**src/rtl/clock_step_gen.sv**
```systemverilog
// clock_step_gen: programmable clock divider for the CPU core clock, with
// run, single-step and hold modes driven from the debug front panel.
//
// Ports:
//   clk      in   system clock
//   rst_n    in   asynchronous active-low reset
//   div_i    in   new half-period minus one
//   div_load in   one-cycle strobe, latches div_i into the half-period register
//   mode_i   in   00 run, 01 single-step, 10/11 hold
//   step_i   in   one-cycle step request (debounced, edge-detected upstream)
//   clk_o    out  divided clock, registered
//   rise_o   out  one-cycle strobe in the first cycle clk_o is high
//   busy_o   out  high while a single-step pulse is in progress
//
// state | meaning
// RUN   | free-running divide, clk_o toggles every div_r+1 cycles
// PARK  | clk_o held low, waiting for run mode or a step request
// STEP  | one high pulse of div_r+1 cycles in progress
module clock_step_gen #(
   parameter int CNT_W   = 25,
   parameter int DIV_RST = 1
) (
   input  logic             clk,
   input  logic             rst_n,
   input  logic [CNT_W-1:0] div_i,
   input  logic             div_load,
   input  logic [1:0]       mode_i,
   input  logic             step_i,
   output logic             clk_o,
   output logic             rise_o,
   output logic             busy_o
);

   typedef enum logic [1:0] {
      RUN  = 2'd0,
      PARK = 2'd1,
      STEP = 2'd2
   } state_t;

   state_t           state, state_nxt;
   logic [CNT_W-1:0] div_r;
   logic [CNT_W-1:0] cnt, cnt_nxt;
   logic             clk_nxt, rise_nxt, busy_nxt;
   logic             toggle;
   logic             hold_req;

   // >= rather than == so that lowering div_r below the running count
   // toggles at once instead of wrapping the counter.
   assign toggle   = (cnt >= div_r);
   assign hold_req = (mode_i != 2'b00);

   always_ff @(posedge clk or negedge rst_n) begin
      if (!rst_n) begin
         div_r <= CNT_W'(DIV_RST);
      end else if (div_load) begin
         div_r <= div_i;
      end
   end

   always_ff @(posedge clk or negedge rst_n) begin
      if (!rst_n) begin
         state  <= RUN;
         cnt    <= '0;
         clk_o  <= 1'b0;
         rise_o <= 1'b0;
         busy_o <= 1'b0;
      end else begin
         state  <= state_nxt;
         cnt    <= cnt_nxt;
         clk_o  <= clk_nxt;
         rise_o <= rise_nxt;
         busy_o <= busy_nxt;
      end
   end

   always_comb begin
      state_nxt = state;
      cnt_nxt   = cnt;
      clk_nxt   = clk_o;
      rise_nxt  = 1'b0;
      busy_nxt  = busy_o;
      case (state)
         RUN: begin
            busy_nxt = 1'b0;
            if (hold_req && !clk_o) begin
               // Low phase may be cut short; a high phase never is.
               state_nxt = PARK;
               cnt_nxt   = '0;
            end else if (toggle) begin
               clk_nxt  = ~clk_o;
               rise_nxt = ~clk_o;
               cnt_nxt  = '0;
               if (clk_o && hold_req) begin
                  state_nxt = PARK;
               end
            end else begin
               cnt_nxt = cnt + CNT_W'(1);
            end
         end
         PARK: begin
            clk_nxt  = 1'b0;
            busy_nxt = 1'b0;
            cnt_nxt  = '0;
            if (mode_i == 2'b00) begin
               state_nxt = RUN;
            end else if (mode_i == 2'b01 && step_i) begin
               state_nxt = STEP;
               clk_nxt   = 1'b1;
               rise_nxt  = 1'b1;
               busy_nxt  = 1'b1;
            end
         end
         STEP: begin
            // Mode changes and further step requests wait until PARK.
            if (toggle) begin
               state_nxt = PARK;
               clk_nxt   = 1'b0;
               busy_nxt  = 1'b0;
               cnt_nxt   = '0;
            end else begin
               cnt_nxt = cnt + CNT_W'(1);
            end
         end
         default: begin
            state_nxt = RUN;
            clk_nxt   = 1'b0;
            busy_nxt  = 1'b0;
            cnt_nxt   = '0;
         end
      endcase
   end

endmodule
```
**config.mk**
```make
export PLATFORM = ihp-sg13g2
export DESIGN_NAME = clock_step_gen
export DESIGN_NICKNAME = d
export VERILOG_FILES = /design/src/rtl/clock_step_gen.sv
export SDC_FILE = /design/constraint.sdc
export NUM_CORES = 1
export LEC_CHECK = 0
export BUFFER_PORTS_ARGS = -buffer_cell sg13g2_buf_2
export CORE_ASPECT_RATIO = 0.8
export CORE_UTILIZATION = 55
export CTS_BUF_LIST = sg13g2_buf_16
export DETAILED_ROUTE_END_ITERATION = 10
export PLACE_DENSITY = 0.78
export SLEW_MARGIN = 20
export SYNTH_ARGS = -nofsm -noshare
export SYNTH_HDL_FRONTEND = slang
export SYNTH_SLANG_ARGS = --single-unit
export TNS_END_PERCENT = 10
```
**constraint.sdc**
```tcl
create_clock -name clk -period 2.2 [get_ports clk]
set_clock_uncertainty 0.2 [all_clocks]
set_input_delay 0.22 -clock clk [delete_from_list [all_inputs] [get_ports clk]]
set_output_delay 0.22 -clock clk [all_outputs]
set_load 0.03 [all_outputs]
```
# ---- Word level (Yosys, flattened, before mapping)
# Cells that the tools add are included.
dict set report totals {
  inputBits 31
  out_inout_bits 3
  regBits 55
  elab_cells 47
}
dict set report op_classes {
  bitwise 1
  addsub 1
  order_cmp 1
  n_eq_ne 9
  mux 20
  n_reduce_logical 9
}
# cell n
set ops {}
lappend ops {{2-to-1 mux 25 bit} 2}
lappend ops {{case mux 25 bit (2 select lines)} 1}
lappend ops {{adder 25 x 1 -> 25 bit (second input constant)} 1}
lappend ops {{greater-or-equal comparator 25 bit} 1}
lappend ops {{2-to-1 mux 2 bit} 6}
lappend ops {{!= test 3 bit (second input constant)} 3}
lappend ops {{2-to-1 mux 1 bit} 7}
lappend ops {{!= test 2 bit (second input constant)} 3}
lappend ops {{case mux 2 bit (3 select lines)} 1}
lappend ops {{== test 2 x 1 -> 1 bit (second input constant)} 2}
lappend ops {{zero test 2 bit} 2}
lappend ops {{case mux 1 bit (2 select lines)} 2}
lappend ops {{AND reduction 4 bit} 1}
lappend ops {{logical AND 1 bit} 3}
lappend ops {{case mux 1 bit (3 select lines)} 1}
lappend ops {{AND reduction 3 bit} 1}
lappend ops {{== test 2 bit (second input constant)} 1}
lappend ops {{nonzero test 2 bit} 1}
lappend ops {{zero test 1 bit} 1}
lappend ops {{NOT 1 bit} 1}

# ---- Logic depth before layout (Yosys ltp)
dict set report depth {
  ltp_word 6
  depth_mapped 9
  ltp_nobuf 7
}

# ---- Worst setup path after synthesis
# OpenSTA, ideal clock, no wires.
dict set report synth_timing {
  kind {register to register}
  startpoint {reg cnt[1]}
  endpoint {reg cnt[23]}
  stages_incl_launch_ff 8
  synth_period_minus_slack_ns 1.594
  required_time_ns 1.880
  t_arrival_ns 1.274
  setup_time_ns 0.120
  path_slack_ns 0.606
  path_buffers 0
  path_cell_list {dfrbpq_1 and3_2 nand4_1 nor3_2 and4_2 nand2_2 xor2_1 nor2_2}
}
dict set report synth_via {
  elab_chain_cells 4
  elab_cells_between_ends 5
  cone_classes {add/sub: 1; order compare: 1; mux: 3}
}
# element line_no
set synth_lines {}
lappend synth_lines {{start, declared} 42} ;# logic [CNT_W-1:0] cnt, cnt_nxt;
lappend synth_lines {{start signal, assigned} 69} ;# cnt <= cnt_nxt;
lappend synth_lines {{adder 25 x 1 -> 25 bit or greater-or-equal comparator 25 bit (tied branches)} {97, 121, 49}}
lappend synth_lines {{2-to-1 mux 25 bit *} {89, 115}}
lappend synth_lines {{2-to-1 mux 25 bit} 85} ;# if (hold_req && !clk_o) begin
lappend synth_lines {{case mux 25 bit (2 select lines) *} 82} ;# case (state)
lappend synth_lines {{net cnt_nxt[23]} 42}
# Mark *: on every way through the listed nets, which the timed path passes. The rest lies on a longest branch.
# A chain may end at the register's enable or synchronous reset.

# ---- Worst setup path in the final report
dict set report layout_timing {
  startpoint {reg div_r[15]}
  endpoint {reg cnt[16]}
}
dict set report layout_via {
  elab_chain_cells 4
}
# element line_no
set layout_lines {}
lappend layout_lines {{start, declared} 41} ;# logic [CNT_W-1:0] div_r;
lappend layout_lines {{start signal, assigned} 54} ;# div_r <= CNT_W'(DIV_RST);
lappend layout_lines {{start signal, assigned} 56} ;# div_r <= div_i;
lappend layout_lines {{greater-or-equal comparator 25 bit *} 49} ;# assign toggle = (cnt >= div_r);
lappend layout_lines {{2-to-1 mux 25 bit *} {89, 115}}
lappend layout_lines {{2-to-1 mux 25 bit} 85}
lappend layout_lines {{case mux 25 bit (2 select lines) *} 82}
lappend layout_lines {{net cnt_nxt[16]} 42}
# Marked as above.

==> metrics.txt <==
Tmin final=1970 ps; GRT Residual Overflow=0; Post-route DRC=0; yosys warns=1; Total Power=2460 uW; total wire length=8.32 mm; CP Data Arrival Time=1800 ps; htree depth=3; Post-Syn Area=5180 um^2; CP max stage delay=320 ps; Port Buffers=33; Initial DRC Count=80; Main synth FF type=dfrbpq_1; Hold WC Path Type=input port to flop; clk slew on worst S/H paths=20 ps; Max Slew Vio Count=0; TritonRoute pass-1 iters=4; RSZ-0062 raised after global routing=no; share of cells above drive strength 1=14.0%; core area=8980 um^2; slowest cell on the critical path=nor4_1; worst slew pin tran=287 ps; max_slew headroom=88.6%; global-route wire length before repair=13.6 mm; sequential cell area fraction in the yosys report=52.0%; row count=22; crit path cell chain=xnor2_1, nand3_1, nor4_1, nand3b_1, nand4_1, buf_1, buf_1, nor2_1; Setup CP Type=flop to flop; top cells by area, synth=dfrbpq_1 52%, mux2_1 6.0%, xnor2_1 5.3%; Via density=6.03; CP Capture Type=flop; Critical Path Most Common Cell=buf_1; gate count of the mapped netlist=297; number of global-route vias before repair=2,249; Tap Cells=0; height of the chip=122 um; hold path start=div_i[5]; routability-driven placement congestion ratio=0.471; Root Buffer=buf_16; CP required=2040 ps; Die Wd=143 um; max-fanout violation count=0; static leakage=0.226 uW; post-route ant nets=0; commonest non-fill, non-tap cells in the layout=55 x dfrbpq_1, 34 x buf_2, 31 x nor2_1, 24 x o21ai_1, 21 x buf_1; setup TNS=0 ps; DR WL/cell=23.4 um; Final nets=388; largest net degree at the start of global routing=9; Via Count=2,145; status=finished clean; Reg2Reg Launch Point=div_r[15]; Boundary Pins=34; top cell type's share of synthesized area=52.0%; most common cell after layout, fill and taps aside=dfrbpq_1; Antenna Cells=0; initial antenna violation count=0; Clock Path Buffers=2; Startpoint Class=flop; clk sinks=55; #FFs+latches synth=55; Fillers=426; max cap viols=0; synthesized area per cell=17.4 um^2; VDD IR max=0.00297 V; Setup Viol. Count Final=0; Final Util=66.6%; Synth cell types=32; Critical Path Fanout Max=8; Area Growth Syn to Fin=15.5%; CP delay by family, top=simple AND/OR/NAND/NOR gates; Buf/Inv on CP=2; CTS tree=built; Starting Density=57.7%; CP startpoint=div_r[15]; area leader, netlist=dfrbpq_1; Max Fclk=509 MHz; gr usage total=6.91%; Mapped Nets=328; DP HPWL=6.61 mm; Skew-Pair Late Insertion Delay=160 ps; Die Area=17,500 um^2; TritonCTS Buffers=9; final hold vios=0; Final Cycle Share=89.4%; Cell Pwr Density=411 nW/um^2
[repair_timing]
item,in CTS,in global routing
setup buffers,0,1
endpoints found under the hold margin,1,0
resized for setup,0,1
setup endpoints to repair,0,16
hold buffers,1,0
[layout make-up]
class | count | area [um^2] | share of cell area [%]
clock buffer | 9 | 408 | 6.83
clock inverter | 1 | 5.44 | 0.0910
inverter | 19 | 103 | 1.73
multi-input combinational | 216 | 2290 | 38.3
sequential | 55 | 2690 | 45.1
timing repair buffer | 56 | 477 | 7.98
[stage by stage]
stage / hold WS, ps / instances / instance area, um^2 / worst slack [ps]
3_3_place_gp: 94.1 / 344 / 5530 / 291
2_1_floorplan: 73.8 / 297 / 5180 / 606
6_report: 25.5 / 356 / 5980 / 234
4_1_cts: 9.31 / 355 / 5960 / 173
5_1_grt: 16.3 / 356 / 5980 / 63.5
3_5_place_dp: 96.0 / 344 / 5530 / 195
[kinds of logic (layout without fill, tap and decap cells)]
kind of cell	after synthesis	count (layout)	synth area share, %
AO/OA/AOI/OAI	41	41	7.92
XOR/XNOR	29	29	8.13
buffers and inverters	26	85	3.92
flip-flops	55	55	52.0
multiplexers	17	17	5.96
AND/OR/NAND/NOR	129	129	22.0
[Yosys cell counts (all sizes together) (7+ instances only)]
cell type / instances
dfrbpq: 55
xnor2: 19
nand3: 11
a21oi: 9
nor2: 32
o21ai: 24
buf: 7
inv: 19
nor2b: 13
nand4: 7
xor2: 10
mux2: 17
nand2: 21
nand2b: 19
[tightest hold or removal path, stage by stage]
cell and delay [ps]:
buf_2 60, nand2_1 40, o21ai_1 40
[final timing paths]
| path | endpoint | slack, ps | depth (start not counted) |
|---|---|---|---|
| worst max-delay path | cnt[16] | 230 | 8 |
| worst min-delay path | div_r[5] | 30 | 3 |
| worst max register to register | cnt[16] | 230 | 8 |
| worst min register to register | div_r[0] | 100 | 2 |
| max in group asynchronous | div_r[18] | 1190 | 3 |
| min in group asynchronous | div_r[3] | 110 | 1 |
[where the power goes]
| part | internal [uW] | switching (uW) |
|---|---|---|
| sequential | 1410 | 30.2 |
| combinational | 76.5 | 78.9 |
| clock | 595 | 267 |
| total | 2080 | 376 |
[registers in the layout (all words and copies together), names as in the netlist]
name    count
cnt        25
div_r      25
state       2
busy_o      1
clk_o       1
rise_o      1
[routing by layer]
layer	part of all wire, %	vias up	global-route usage, %	wire length (um)
Metal1	-	1168	-	-
Metal3	44	23	11.4	3680
Metal5	0	-	0	0
Metal4	0.83	0	0	69
Metal2	55	954	16.8	4570
Power figures use the tool's default switching activity.
